[config.mk]
export PLATFORM = ihp-sg13g2
export DESIGN_NAME = seg_scan_driver
export DESIGN_NICKNAME = d
export VERILOG_FILES = /design/src/rtl/seg_scan_driver.sv
export SDC_FILE = /design/constraint.sdc
export NUM_CORES = 1
export LEC_CHECK = 0
export ABC_AREA = 1
export ABC_CLOCK_PERIOD_IN_PS = 2300
export BUFFER_PORTS_ARGS = -buffer_cell sg13g2_buf_2
export CORE_MARGIN = 20
export CORE_UTILIZATION = 35
export CTS_CLUSTER_SIZE = 8
export DETAILED_ROUTE_END_ITERATION = 6
export PLACE_DENSITY_LB_ADDON = 0.08
export SLEW_MARGIN = 20
export SYNTH_ARGS = -nofsm -noshare
export SYNTH_HDL_FRONTEND = slang
export SYNTH_SLANG_ARGS = --single-unit
[constraint.sdc]
create_clock -name clk -period 2.3 [get_ports clk]
set_input_delay 0.46 -clock clk [delete_from_list [all_inputs] [get_ports clk]]
set_output_delay 0.46 -clock clk [all_outputs]
set_load 0.05 [all_outputs]
[src/rtl/seg_scan_driver.sv]
// seg_scan_driver: multiplexed 7-seg scanner (clk/rst in; data, dp_in, load, lz_en, bright in; dis_seg, dis_dp, upd_ack, frame out) with frame-synchronous update, zero blanking and PWM brightness
module seg_scan_driver #(
  parameter int DIGITS = 4,
  parameter int DIV    = 50000
) (
  input  logic                clk,
  input  logic                rst,
  input  logic [4*DIGITS-1:0] data,
  input  logic [DIGITS-1:0]   dp_in,
  input  logic                load,
  input  logic                lz_en,
  input  logic [3:0]          bright,
  output logic [DIGITS+6:0]   dis_seg,
  output logic                dis_dp,
  output logic                upd_ack,
  output logic                frame
);
  localparam int CW = $clog2(DIV + 1);
  localparam int SW = $clog2(DIGITS);
  localparam int STEP = (DIV + 1) / 16;
  localparam logic [CW-1:0] CNT_END = CW'(DIV);
  localparam logic [SW-1:0] SEL_END = SW'(DIGITS - 1);
  logic [CW-1:0] cnt_q, cnt_d;
  logic [SW-1:0] sel_q, sel_d;
  logic pend_q, pend_d;
  logic [4*DIGITS-1:0] pend_data_q, pend_data_d, act_data_q, act_data_d;
  logic [DIGITS-1:0] pend_dp_q, pend_dp_d, act_dp_q, act_dp_d;
  logic [DIGITS+6:0] dis_seg_q, dis_seg_d;
  logic dis_dp_q, dis_dp_d, upd_ack_q, upd_ack_d, frame_q, frame_d;
  logic cnt_end, wrap, lit, lz, blank, dp;
  logic [3:0] nib;
  logic [31:0] thr;
  function automatic logic [6:0] seg7(input logic [3:0] n);
    case (n)
      4'h0: seg7 = 7'b1111110;
      4'h1: seg7 = 7'b0110000;
      4'h2: seg7 = 7'b1101101;
      4'h3: seg7 = 7'b1111001;
      4'h4: seg7 = 7'b0110011;
      4'h5: seg7 = 7'b1011011;
      4'h6: seg7 = 7'b1011111;
      4'h7: seg7 = 7'b1110000;
      4'h8: seg7 = 7'b1111111;
      4'h9: seg7 = 7'b1111011;
      4'ha: seg7 = 7'b1110111;
      4'hb: seg7 = 7'b0011111;
      4'hc: seg7 = 7'b1001110;
      4'hd: seg7 = 7'b0111101;
      4'he: seg7 = 7'b1001111;
      default: seg7 = 7'b1000111;
    endcase
  endfunction
  always_comb begin
    cnt_end = cnt_q == CNT_END;
    wrap = cnt_end && sel_q == SEL_END;
    cnt_d = cnt_end ? '0 : cnt_q + 1'b1;
    sel_d = wrap ? '0 : sel_q + SW'(cnt_end);
    pend_d = !wrap && (load || pend_q);
    pend_data_d = load && !wrap ? data : pend_data_q;
    pend_dp_d = load && !wrap ? dp_in : pend_dp_q;
    act_data_d = !wrap ? act_data_q : load ? data : pend_q ? pend_data_q : act_data_q;
    act_dp_d = !wrap ? act_dp_q : load ? dp_in : pend_q ? pend_dp_q : act_dp_q;
    upd_ack_d = wrap && (load || pend_q);
    frame_d = wrap;
    nib = 4'h0;
    dp = 1'b0;
    blank = 1'b0;
    lz = 1'b1;
    for (int i = 0; i < DIGITS; i++) begin
      lz = lz && act_data_q[4*(DIGITS-1-i) +: 4] == 4'h0;
      if (sel_q == SW'(i)) begin
        nib = act_data_q[4*(DIGITS-1-i) +: 4];
        dp = act_dp_q[DIGITS-1-i];
        blank = lz_en && lz && i != DIGITS - 1;
      end
    end
    thr = 32'(STEP) * (32'(bright) + 32'd1);
    lit = bright == 4'hf || 32'(cnt_q) < thr;
    dis_seg_d = lit ? {{1'b1, {(DIGITS-1){1'b0}}} >> sel_q, blank ? 7'h0 : seg7(nib)} : '0;
    dis_dp_d = lit && dp;
  end
  always_ff @(posedge clk or posedge rst) begin
    if (rst) begin
      cnt_q <= '0;
      sel_q <= '0;
      pend_q <= 1'b0;
      pend_data_q <= '0;
      pend_dp_q <= '0;
      act_data_q <= '0;
      act_dp_q <= '0;
      dis_seg_q <= '0;
      dis_dp_q <= 1'b0;
      upd_ack_q <= 1'b0;
      frame_q <= 1'b0;
    end else begin
      cnt_q <= cnt_d;
      sel_q <= sel_d;
      pend_q <= pend_d;
      pend_data_q <= pend_data_d;
      pend_dp_q <= pend_dp_d;
      act_data_q <= act_data_d;
      act_dp_q <= act_dp_d;
      dis_seg_q <= dis_seg_d;
      dis_dp_q <= dis_dp_d;
      upd_ack_q <= upd_ack_d;
      frame_q <= frame_d;
    end
  end
  assign dis_seg = dis_seg_q;
  assign dis_dp = dis_dp_q;
  assign upd_ack = upd_ack_q;
  assign frame = frame_q;
endmodule

==> results by group, run 1 <==
Timing
  – Fmax achieved: 543.8 MHz
  – Max-slew violations: 0
  – Setup TNS: 0 ps
  – Final setup margin: 461.0 ps
  – Fin crit period: 1839 ps
  – Crit share post-route: 79.96%
  – Least-Margin Pin Slew: 383.1 ps
  – Final hold vios: 0
  – Clk_skew: 13.99 ps
  – Finish-stage setup viols: 0
  – Max-fanout violation count: 1
  – RSZ-0062 raised after global routing: no
  – Worst slew margin: 84.72%

Power
  – Worst IR drop on VDD: 0.004450 V
  – LEAKAGE: 766.9 nW
  – Pwr Density: 400.6 mW/mm2

Clocking
  – CTS tree: done
  – # hold bufs at CTS: 0
  – Num Clock Sinks: 73
  – # resized after CTS: 0
  – CTS Root Cell: buf_8
  – Max clock buf depth: 2
  – Later-pin clock latency in the skew report: 300 ps
  – Number of CTS-inserted buffers: 17
  – Setup Fix Bufs, Post-CTS: 0
  – Clk pin slew, worst setup/hold paths: 30 ps
  – H-tree Lvls: 4

Setup path
  – Setup Crit Path Kind: flop to flop
  – Required @ worst endpoint: 2470 ps
  – Critical Path Fanout Max: 4
  – Element type at the critical path end: flop
  – Crit start category: flop
  – CP arrival: 2010 ps

GRT
  – Vias in the first global route: 3,611
  – Initial antenna violation count: 0
  – Total Routing Usage GR: 5.795%
  – First-pass GRT wire length: 22,520 um
  – Grt total ovfl: 0
  – Largest net degree at the start of global routing: 17

Die
  – Die area: 0.03439 mm2
  – Die height: 185.5 um
  – Die width: 185.5 um
  – Starting Density: 36.52%
  – Core Area: 0.02027 mm2
  – Well Taps: 0
  – Rows: 37
  – # IOs: 42

Placement
  – RD Place Congestion: 0.4839
  – IO Port Bufs: 41
  – Pre-CTS worst setup slack: 194.6 ps
  – DP HPWL: 11,170 um

Logic synthesis
  – Ys flop type: dfrbpq_1
  – Post-synthesis sequential area ratio: 48.30%
  – Average footprint of a synthesized cell: 14.46 um2
  – Cells after Synth: 512
  – Most common cell in the netlist: nand2_1
  – Post-synthesis cell type count: 32
  – Synth area leaders: dfrbpq_1, nand2_1, o21ai_1, nor2_1, inv_1
  – Synth cell count leaders: nand2_1, dfrbpq_1, o21ai_1
  – Syn Nets: 540
  – Number of synthesized register bits: 73
  – Yosys top cell by area: dfrbpq_1
  – Warnings, synthesis: 1
  – Post-Syn Area: 0.007405 mm2
  – Top cell type's share of synthesized area: 48.30%

Route
  – DRC violations left: 0
  – Vias per cell: 5.923
  – Routed WL: 14,080 um
  – DR WL/cell: 23.94 um
  – Total iterations of the first detailed-routing run: 4
  – Initial DRC Count: 152
  – Final ANT Viol Nets: 0
  – Via count: 3,483

Final layout
  – Fin nets: 611
  – P&R area growth vs syn: 15.85%
  – Share of cells above drive strength 1: 15.48%
  – Antenna Cells: 0

Hold path
  – HP Class: flop to flop

Run
  – # Max-Cap Violations: 0

Run status
  – Failing checks: max-fanout violations
  – Outcome: finished with violations
==> layout make-up <==
cell class / instances / area [um2]
clock buffers: 17 / 749.3
repair buffers: 76 / 629.6
inverters: 57 / 321.1
flip-flops and latches: 73 / 3576
multi-input cells: 358 / 3264
fillers: 1306 / 11700
clock inverters: 7 / 38.10
==> registers in the layout (all words and copies together) (netlist names), 2 cells and up <==
register / cells
pend_data_q: 16
act_dp_q: 4
pend_dp_q: 4
sel_q: 2
act_data_q: 16
cnt_q: 16
dis_seg: 11
==> cell families after synthesis <==
kind of cell,count (synthesis),share of synthesized area [%]
compound gates,95,12.15
flops,73,48.30
buf+inv,81,7.621
simple gates,242,27.52
mux,6,1.470
xor+xnor,15,2.941
==> worst paths after layout <==
kind	startpoint	end	slack, ps	cells past startpoint
max	cnt_q[0]$_DFF_PP0_	cnt_q[15]$_DFF_PP0_	460	15
min	pend_dp_q[3]$_DFFE_PP0P_	pend_dp_q[3]$_DFFE_PP0P_	290	2
max reg2reg	cnt_q[0]$_DFF_PP0_	cnt_q[15]$_DFF_PP0_	460	15
max in group asynchronous	rst	cnt_q[2]$_DFF_PP0_	1230	4
min reg2reg	pend_dp_q[3]$_DFFE_PP0P_	pend_dp_q[3]$_DFFE_PP0P_	290	2
min in group asynchronous	rst	pend_data_q[3]$_DFFE_PP0P_	550	2
==> metal layers <==
layer / wire length (um) / share of wire (%) / track usage [%] / vias to the layer above
Metal5: 0 / 0 / 0 / -
Metal2: 7448 / 53 / 14.15 / 1600
Metal4: 84 / 0.60 / 0 / 0
Metal1: - / - / - / 1855
Metal3: 6543 / 46 / 9.529 / 28
==> critical path, stage by stage, from the launching register on <==
cell and delay (ps):
dfrbpq_1 220, nand2_2 100, nor3_2 130, nand2_2 90, inv_2 50, nand3_1 190
nor2_1 150, nand2_2 80, nor2_2 80, inv_1 60, nor3_2 100, nand2_1 140
nor2_2 80, nand2_1 80, xnor2_1 110, nor2_1 60
==> where the power goes <==
part | internal [W] | switching, W
clock | 0.00105 | 0.000438
sequential | 0.00174 | 0.00000994
combinational | 0.0000776 | 0.000126
==> through the flow <==
stage                     hold slack [ps]  cells  power [W]  util, %  area, um2
after global placement              280.1    564   0.001965    38.43       7791
final                               287.0    588   0.003437    42.31       8578
after floorplan                     267.7    512   0.001911        -       7405
after CTS                           290.8    588   0.003466    42.31       8578
after global routing                303.9    588   0.003539    42.31       8578
after detailed placement            282.2    564   0.001966    38.43       7791
==> layout by cell type (no fill, tap or decap), drive strengths merged, types with 6 or more instances in the layout <==
cell type,netlist,routed
nor2b,18,18
a21oi,15,15
a22oi,11,11
nand3,12,12
dfrbpq,73,73
o21ai,65,65
nor2,52,52
buf,24,93
nand2,115,115
mux2,6,6
xnor2,14,14
nand2b,12,12
nand4,6,6
inv,57,64
nor3,16,16
(Power assumes the default switching activity.)
==> inputs of run 2 (changes only) <==
- ABC_CLOCK_PERIOD_IN_PS: 2300 -> 1700
- clock period: 2.3 -> 1.7 ns (I/O delays scaled with it)
==> run 2 against run 1 <==
Compared with the run above: the flow still finishes with violations (max-fanout violations); sequential share of layout area down 2.3 points; sequential cell count unchanged; register-to-register slack worse by 280 ps; sequential power rose by 35%; die area stayed put; clock power is 34% higher; critical endpoint is now dis_seg[4]$_DFF_PP0_; first-iteration DRC count grew 14%; via count rose by 4.7%; global-route usage up 0.066 points; highest routed layer unchanged; utilization up 2.5 points; final area up 5.8%; power up 36%.
==> results by group, run 2 (synthesis results as in run 1) <==
Timing
  – Fmax achieved: 638.1 MHz
  – Max-slew violations: 0 (unchanged)
  – Crit share post-route: 92.19%
  – Least-Margin Pin Slew: 244.1 ps (was 383.1 ps)
  – Worst slew margin: 90.26% (was 84.72%)
  – Finish-stage setup viols: 0 (unchanged)
  – Clk_skew: 3.469 ps (was 13.99 ps)
  – Hold_ws: 241.7 ps (was 287.0 ps)
  – RSZ-0062 raised after global routing: yes (was no)
  – Final hold vios: 0 (unchanged)
  – Max-fanout violation count: 1 (unchanged)
  – Fin crit period: 1567 ps

Run
  – # Max-Cap Violations: 0 (unchanged)

Route
  – Via count: 3,646 (was 3,483)
  – Total iterations of the first detailed-routing run: 4 (unchanged)
  – Routed WL: 14,170 um (was 14,080 um)
  – Final ANT Viol Nets: 0 (unchanged)
  – Vias per cell: 5.592 (was 5.923)
  – DR WL/cell: 21.73 um (was 23.94 um)
  – DRC violations left: 0 (unchanged)
  – Initial DRC Count: 174 (was 152)

Clocking
  – Max clock buf depth: 2 (unchanged)
  – CTS tree: done (unchanged)
  – # hold bufs at CTS: 0 (unchanged)
  – Number of CTS-inserted buffers: 17 (unchanged)
  – CTS Root Cell: buf_8 (unchanged)
  – Later-pin clock latency in the skew report: 290 ps (was 300 ps)
  – Clk pin slew, worst setup/hold paths: 30 ps (about the same)
  – H-tree Lvls: 4 (unchanged)
  – Num Clock Sinks: 73 (unchanged)

Power
  – Worst IR drop on VDD: 0.005817 V (was 0.004450 V)
  – Psw: 0.0007789 W (was 0.0005732 W)
  – Internal Power: 0.003891 W (was 0.002863 W)
  – Clock power share: 42.9% (was 43.3%)
  – Seq pwr share: 50.6% (was 50.8%)
  – LEAKAGE: 738.2 nW (was 766.9 nW)
  – Combinational Power Share: 6.5% (was 5.9%)
  – Pwr Density: 514.5 mW/mm2 (was 400.6 mW/mm2)
  – Switching Share: 16.68% (about the same)

Final layout
  – Final cell count without fillers: 652 (was 588)
  – Fill count: 1,312 (was 1,306)
  – Share of cells above drive strength 1: 15.95% (was 15.48%)
  – Antenna Cells: 0 (unchanged)
  – Fin nets: 675 (was 611)
  – Commonest cells after routing, fill and taps aside: nand2_1, buf_1, dfrbpq_1 (was nand2_1, dfrbpq_1, o21ai_1)
  – Largest registers: act_data_q (16), cnt_q (16), pend_data_q (16) (unchanged)
  – P&R area growth vs syn: 22.62% (was 15.85%)
  – Commonest non-fill, non-tap cell in the layout: nand2_1 (unchanged)

Setup path
  – Critical Path Fanout Max: 6 (was 4)
  – Element type at the critical path end: flop (unchanged)
  – Required @ worst endpoint: 1870 ps (was 2470 ps)
  – WP buf/inv: 1 (was 2)
  – Crit start category: input port (was flop)
  – Delay-heaviest family, CP: simple AND/OR/NAND/NOR gates (unchanged)
  – Setup Crit Path Kind: input port to flop (was flop to flop)
  – CP max-delay cell: nand3_1 (was dfrbpq_1)
  – CP arrival: 1730 ps (was 2010 ps)
  – Largest stage delay on the critical path: 160 ps (was 220 ps)
  – Critical Path, Cell by Cell: buf_2, nand2_1, nor2_1, nand2_2, nand2_1, nand2_2, nand2_1, nand2_1, nand2_1, nand3_1, nand2_2, nand2_2, nand2_2, nand2_2, nand2_2, nand2_2, nand2_2, nand2_2, nand2_2, nand2_2, nor2b_2 (was nand2_2, nor3_2, nand2_2, inv_2, nand3_1, nor2_1, nand2_2, nor2_2, inv_1, nor3_2, nand2_1, nor2_2, nand2_1, xnor2_1, nor2_1)
  – Crit path top cell by count: nand2_2 (unchanged)

GRT
  – Vias in the first global route: 3,826 (was 3,611)
  – Total Routing Usage GR: 5.861% (was 5.795%)
  – Initial antenna violation count: 0 (unchanged)
  – First-pass GRT wire length: 22,900 um (was 22,520 um)
  – Largest net degree at the start of global routing: 17 (unchanged)
  – Grt total ovfl: 0 (unchanged)

Placement
  – Placed Instances: 626 (was 564)
  – IO Port Bufs: 41 (unchanged)
  – RD Place Congestion: 0.4889 (was 0.4839)
  – DP HPWL: 11,530 um (was 11,170 um)

Die
  – Die height: 185.5 um (unchanged)
  – Rows: 37 (unchanged)
  – Core Area: 0.02027 mm2 (unchanged)
  – Well Taps: 0 (unchanged)
  – Die width: 185.5 um (unchanged)
  – Starting Density: 36.52% (unchanged)
  – # IOs: 42 (unchanged)
  – Die area: 0.03439 mm2 (unchanged)

Run status
  – Failing checks: max-fanout violations (unchanged)
  – Outcome: finished with violations (unchanged)

Hold path
  – HP Class: input port to flop (was flop to flop)
## run 2: through the flow
stage / area [um2] / utilization [%] / TNS [ps] / worst slack, ps / power (W)
final: 9079 / 44.78 / 0 / 132.8 / 0.004671
after floorplan: 7406 / - / 0 / 2.558 / 0.002582
after global placement: 8263 / 40.76 / -1243 / -130.1 / 0.002685
after global routing: 9079 / 44.78 / -11.18 / -11.18 / 0.004827
after detailed placement: 8263 / 40.76 / -1441 / -164.4 / 0.002687
after CTS: 9050 / 44.64 / 0 / 105.9 / 0.004711
## run 2: routing by layer
metal	global-route usage, %	routed length, um
Metal2	14.10	7328
Metal3	9.804	6574
Metal4	0	263
Metal5	0	0
## run 2: tightest hold or removal path, stage by stage
cell and delay [ps]:
buf_2 60, inv_1 40, o21ai_1 60
## run 2: worst paths after layout
path,startpoint,endpoint,slack (ps),cells after the start
setup / recovery,bright[0],dis_seg[4]$_DFF_PP0_,130,21
max in group asynchronous,rst,dis_seg[1]$_DFF_PP0_,870,4
hold reg to reg,act_dp_q[2]$_DFFE_PP0P_,act_dp_q[2]$_DFFE_PP0P_,290,2
min in group asynchronous,rst,act_data_q[4]$_DFFE_PP0P_,320,2
setup reg to reg,cnt_q[1]$_DFF_PP0_,cnt_q[15]$_DFF_PP0_,180,15
hold / removal,data[12],pend_data_q[12]$_DFFE_PP0P_,240,3
## run 2: final cells by class
| type | count | area, um2 | share of cell area (%) |
|---|---|---|---|
| sequential | 73 | 3576 | 39.39 |
| clock buffer | 17 | 749.3 | 8.253 |
| clock inverter | 7 | 38.10 | 0.4197 |
| timing repair buffer | 140 | 1114 | 12.27 |
| multi-input combinational | 358 | 3279 | 36.11 |
| inverter | 57 | 323.0 | 3.557 |
## run 2: power by group through the flow
stage | combinational, W | clock (W) | sequential [W]
floorplan | 0.000189 | 0 | 0.00239
global placement | 0.000302 | 0 | 0.00238
detailed placement | 0.000304 | 0 | 0.00238
CTS | 0.000306 | 0.00204 | 0.00236
global route | 0.000340 | 0.00212 | 0.00237
finish | 0.000302 | 0.00200 | 0.00236
## run 2: repair_timing
action	CTS	global route
setup endpoints to repair	0	4
setup buffers	0	2
resized for setup	0	4
==> inputs of run 3 (changes only) <==
- ABC_AREA: 1 -> not set
==> run 3 against run 2 <==
Compared with the run above: power increased by 3.1%; clock power barely moved; the flow still finishes with violations (max-fanout violations); via count up 0.63%; routed wire length is 6.9% higher; largest power group unchanged; critical path type is now flop to flop; die area grew 6.3%; sequential power is 3% higher; critical path depth fell by 11; synthesized cell count is 7.8% lower; largest cell class is now multi-input combinational cells; utilization shrank 2.5 points; worst setup slack better by 5.2 ps.
==> results by group, run 3 <==
Logic synthesis
  – Number of synthesized register bits: 73 (unchanged)
  – Warnings, synthesis: 1 (unchanged)
  – Post-Syn Area: 0.008002 mm2 (was 0.007405 mm2)
  – Synth cell count leaders: dfrbpq_1, nor2_1, a21oi_1 (was nand2_1, dfrbpq_1, o21ai_1)
  – Post-synthesis sequential area ratio: 44.70% (was 48.30%)
  – Post-synthesis cell type count: 37 (was 32)
  – Most common cell in the netlist: dfrbpq_1 (was nand2_1)
  – Cells after Synth: 472 (was 512)
  – Yosys top cell by area: dfrbpq_1 (unchanged)
  – Syn Nets: 500 (was 540)
  – Ys flop type: dfrbpq_1 (unchanged)
  – Top cell type's share of synthesized area: 44.70% (was 48.30%)
  – Average footprint of a synthesized cell: 16.95 um2 (was 14.46 um2)
  – Synth area leaders: dfrbpq_1, buf_8, mux2_1, a21oi_1, nor2_1 (was dfrbpq_1, nand2_1, o21ai_1, nor2_1, inv_1)

Setup path
  – Element type at the critical path end: flop (unchanged)
  – Crit path top cell by count: buf_1 (was nand2_2)
  – Crit start category: flop (was input port)
  – R2R depth: 10 (was 15)
  – Required @ worst endpoint: 1850 ps (was 1870 ps)
  – CP arrival: 1710 ps (was 1730 ps)
  – Critical Path, Cell by Cell: buf_1, nor2b_1, a22oi_1, nand4_1, and4_1, a221oi_1, o21ai_1, buf_8, buf_1, nor4_1 (was buf_2, nand2_1, nor2_1, nand2_2, nand2_1, nand2_2, nand2_1, nand2_1, nand2_1, nand3_1, nand2_2, nand2_2, nand2_2, nand2_2, nand2_2, nand2_2, nand2_2, nand2_2, nand2_2, nand2_2, nor2b_2)
  – Setup Crit Path Kind: flop to flop (was input port to flop)
  – CP max-delay cell: dfrbpq_1 (was nand3_1)
  – Largest stage delay on the critical path: 190 ps (was 160 ps)
  – Critical Path Fanout Max: 8 (was 6)

Final layout
  – Commonest cells after routing, fill and taps aside: dfrbpq_1, buf_1, buf_2 (was nand2_1, buf_1, dfrbpq_1)
  – Fin nets: 613 (was 675)
  – Fill count: 1,383 (was 1,312)
  – Final cell count without fillers: 590 (was 652)
  – Reg area: 0.003576 mm2 (unchanged)
  – Antenna Cells: 0 (unchanged)
  – Commonest non-fill, non-tap cell in the layout: dfrbpq_1 (was nand2_1)
  – Largest registers: act_data_q (16), cnt_q (16), pend_data_q (16) (unchanged)
  – Share of cells above drive strength 1: 17.46% (was 15.95%)
  – P&R area growth vs syn: 17.46% (was 22.62%)
  – Multi-input logic area: 0.003598 mm2 (was 0.003279 mm2)

Timing
  – Final hold vios: 0 (unchanged)
  – RSZ-0062 raised after global routing: no (was yes)
  – Crit share post-route: 91.89% (was 92.19%)
  – Hold_ws: 248.0 ps (was 241.7 ps)
  – Least-Margin Pin Slew: 247.9 ps (was 244.1 ps)
  – Worst slew margin: 90.11% (was 90.26%)
  – Max-slew violations: 0 (unchanged)
  – Final setup margin: 137.9 ps (was 132.8 ps)
  – Setup TNS: 0 ps (unchanged)
  – Fmax achieved: 640.2 MHz (was 638.1 MHz)
  – Fin crit period: 1562 ps (was 1567 ps)
  – Max-fanout violation count: 1 (unchanged)
  – Clk_skew: 12.37 ps (was 3.469 ps)
  – Finish-stage setup viols: 0 (unchanged)

Run status
  – Outcome: finished with violations (unchanged)
  – Failing checks: max-fanout violations (unchanged)

Route
  – Routed WL: 15,150 um (was 14,170 um)
  – Final ANT Viol Nets: 0 (unchanged)
  – Initial DRC Count: 208 (was 174)
  – DR WL/cell: 25.67 um (was 21.73 um)
  – Via count: 3,669 (was 3,646)
  – Vias per cell: 6.219 (was 5.592)
  – DRC violations left: 0 (unchanged)
  – Total iterations of the first detailed-routing run: 5 (was 4)

Die
  – Core Area: 0.02222 mm2 (was 0.02027 mm2)
  – Rows: 39 (was 37)
  – Die area: 0.03656 mm2 (was 0.03439 mm2)
  – # IOs: 42 (unchanged)
  – Die width: 191.2 um (was 185.5 um)
  – Die height: 191.2 um (was 185.5 um)
  – Starting Density: 36.01% (was 36.52%)
  – Well Taps: 0 (unchanged)

GRT
  – Initial antenna violation count: 0 (unchanged)
  – Vias in the first global route: 3,887 (was 3,826)
  – Total Routing Usage GR: 5.809% (was 5.861%)
  – Grt total ovfl: 0 (unchanged)
  – Largest net degree at the start of global routing: 17 (unchanged)
  – First-pass GRT wire length: 24,420 um (was 22,900 um)

Clocking
  – Num Clock Sinks: 73 (unchanged)
  – Clk pin slew, worst setup/hold paths: 30 ps (about the same)
  – Number of CTS-inserted buffers: 17 (unchanged)
  – CTS Root Cell: buf_8 (unchanged)
  – H-tree Lvls: 4 (unchanged)
  – Max clock buf depth: 2 (unchanged)
  – CTS tree: done (unchanged)
  – Setup Fix Bufs, Post-CTS: 0 (unchanged)
  – Later-pin clock latency in the skew report: 300 ps (was 290 ps)

Placement
  – Placed Instances: 566 (was 626)
  – RD Place Congestion: 0.4879 (was 0.4889)
  – IO Port Bufs: 41 (unchanged)
  – Pre-CTS worst setup slack: -116.3 ps (was -164.4 ps)
  – DP HPWL: 12,020 um (was 11,530 um)

Power
  – Internal Power: 0.003998 W (was 0.003891 W)
  – Seq pwr share: 50.4% (was 50.6%)
  – Combinational Power Share: 8.3% (was 6.5%)
  – LEAKAGE: 858.3 nW (was 738.2 nW)
  – Worst IR drop on VDD: 0.02761 V (was 0.005817 V)
  – Clock power share: 41.3% (was 42.9%)
  – Pwr Density: 512.3 mW/mm2 (was 514.5 mW/mm2)
  – Psw: 0.0008166 W (was 0.0007789 W)
  – Switching Share: 16.96% (was 16.68%)

Hold path
  – Worst hold path depth: 2 (was 3)
  – HP Class: input port to flop (unchanged)

Run
  – # Max-Cap Violations: 0 (unchanged)
-- run 3: cell types whose count changed after synthesis, moves of 7 or more --
cell,before,now
o21ai_1,65,25
mux2_1,6,22
nor2b_1,12,34
a21oi_2,0,7
buf_8,1,20
nand2_1,99,26
nand2_2,16,1
a21oi_1,15,42
buf_2,0,12
nor4_1,3,16
inv_1,53,19
buf_1,20,9
-- run 3: power by group through the flow --
| stage | combinational [W] | clock, W | sequential (W) |
|---|---|---|---|
| 2_1_floorplan | 0.000250 | 0 | 0.00247 |
| 3_5_place_dp | 0.000404 | 0 | 0.00245 |
| 5_1_grt | 0.000444 | 0.00210 | 0.00243 |
| 6_report | 0.000401 | 0.00199 | 0.00243 |
| 3_3_place_gp | 0.000404 | 0 | 0.00244 |
| 4_1_cts | 0.000407 | 0.00203 | 0.00243 |
-- run 3: stage by stage --
| step | utilization [%] | instance area (um2) | power (W) |
|---|---|---|---|
| 6_report | 42.30 | 9399 | 0.004815 |
| 5_1_grt | 42.30 | 9399 | 0.004974 |
| 4_1_cts | 42.23 | 9384 | 0.004862 |
| 3_5_place_dp | 38.69 | 8597 | 0.002849 |
| 3_3_place_gp | 38.69 | 8597 | 0.002848 |
| 2_1_floorplan | - | 8003 | 0.002721 |
-- run 3: routing by layer --
layer | global-route usage [%] | up-vias | wire [um]
Metal1 | - | 1938 | -
Metal2 | 15.00 | 1644 | 8209
Metal3 | 8.820 | 85 | 6402
Metal4 | 0.1602 | 2 | 525
Metal5 | 0 | - | 9
-- run 3: logic make-up after synthesis --
group / synth area share, %
AOI/OAI and AO/OA: 13.03
xor gates and xnor gates: 3.628
DFF: 44.70
muxes: 7.370
buffers and inverters: 10.52
and+or+nand+nor: 20.75
-- run 3: what timing repair did --
action	4_1_cts	5_1_grt
hold buffers	0	0
endpoints found under the setup margin	0	27
endpoints found under the hold margin	0	0
gates resized for setup	0	2
-- run 3: path summary, 6_finish.rpt --
check                                        startpoint                     endpoint  slack (ps)
worst max-delay path                cnt_q[15]$_DFF_PP0_         dis_seg[3]$_DFF_PP0_         140
worst min register to register  act_dp_q[1]$_DFFE_PP0P_      act_dp_q[1]$_DFFE_PP0P_         310
min in group asynchronous                           rst   pend_data_q[1]$_DFFE_PP0P_         310
worst min-delay path                           data[12]  pend_data_q[12]$_DFFE_PP0P_         250
worst max register to register      cnt_q[15]$_DFF_PP0_         dis_seg[3]$_DFF_PP0_         140
max in group asynchronous                           rst         dis_seg[8]$_DFF_PP0_         880
-- run 3: critical path: cells and delay by family (launching register included) --
| kind | cells | cell delay [ps] |
|---|---|---|
| simple gates | 4 | 520 |
| compound gates | 3 | 370 |
| buf+inv | 3 | 330 |
| flops | 1 | 190 |
-- run 3: final cells by class --
type                    instances  area share, %
multi-input cells             334          38.28
repair buffers                138          13.98
clock inverters                 7         0.4054
clock buffers                  17          7.973
inverters                      21          1.313
flip-flops and latches         73          38.05
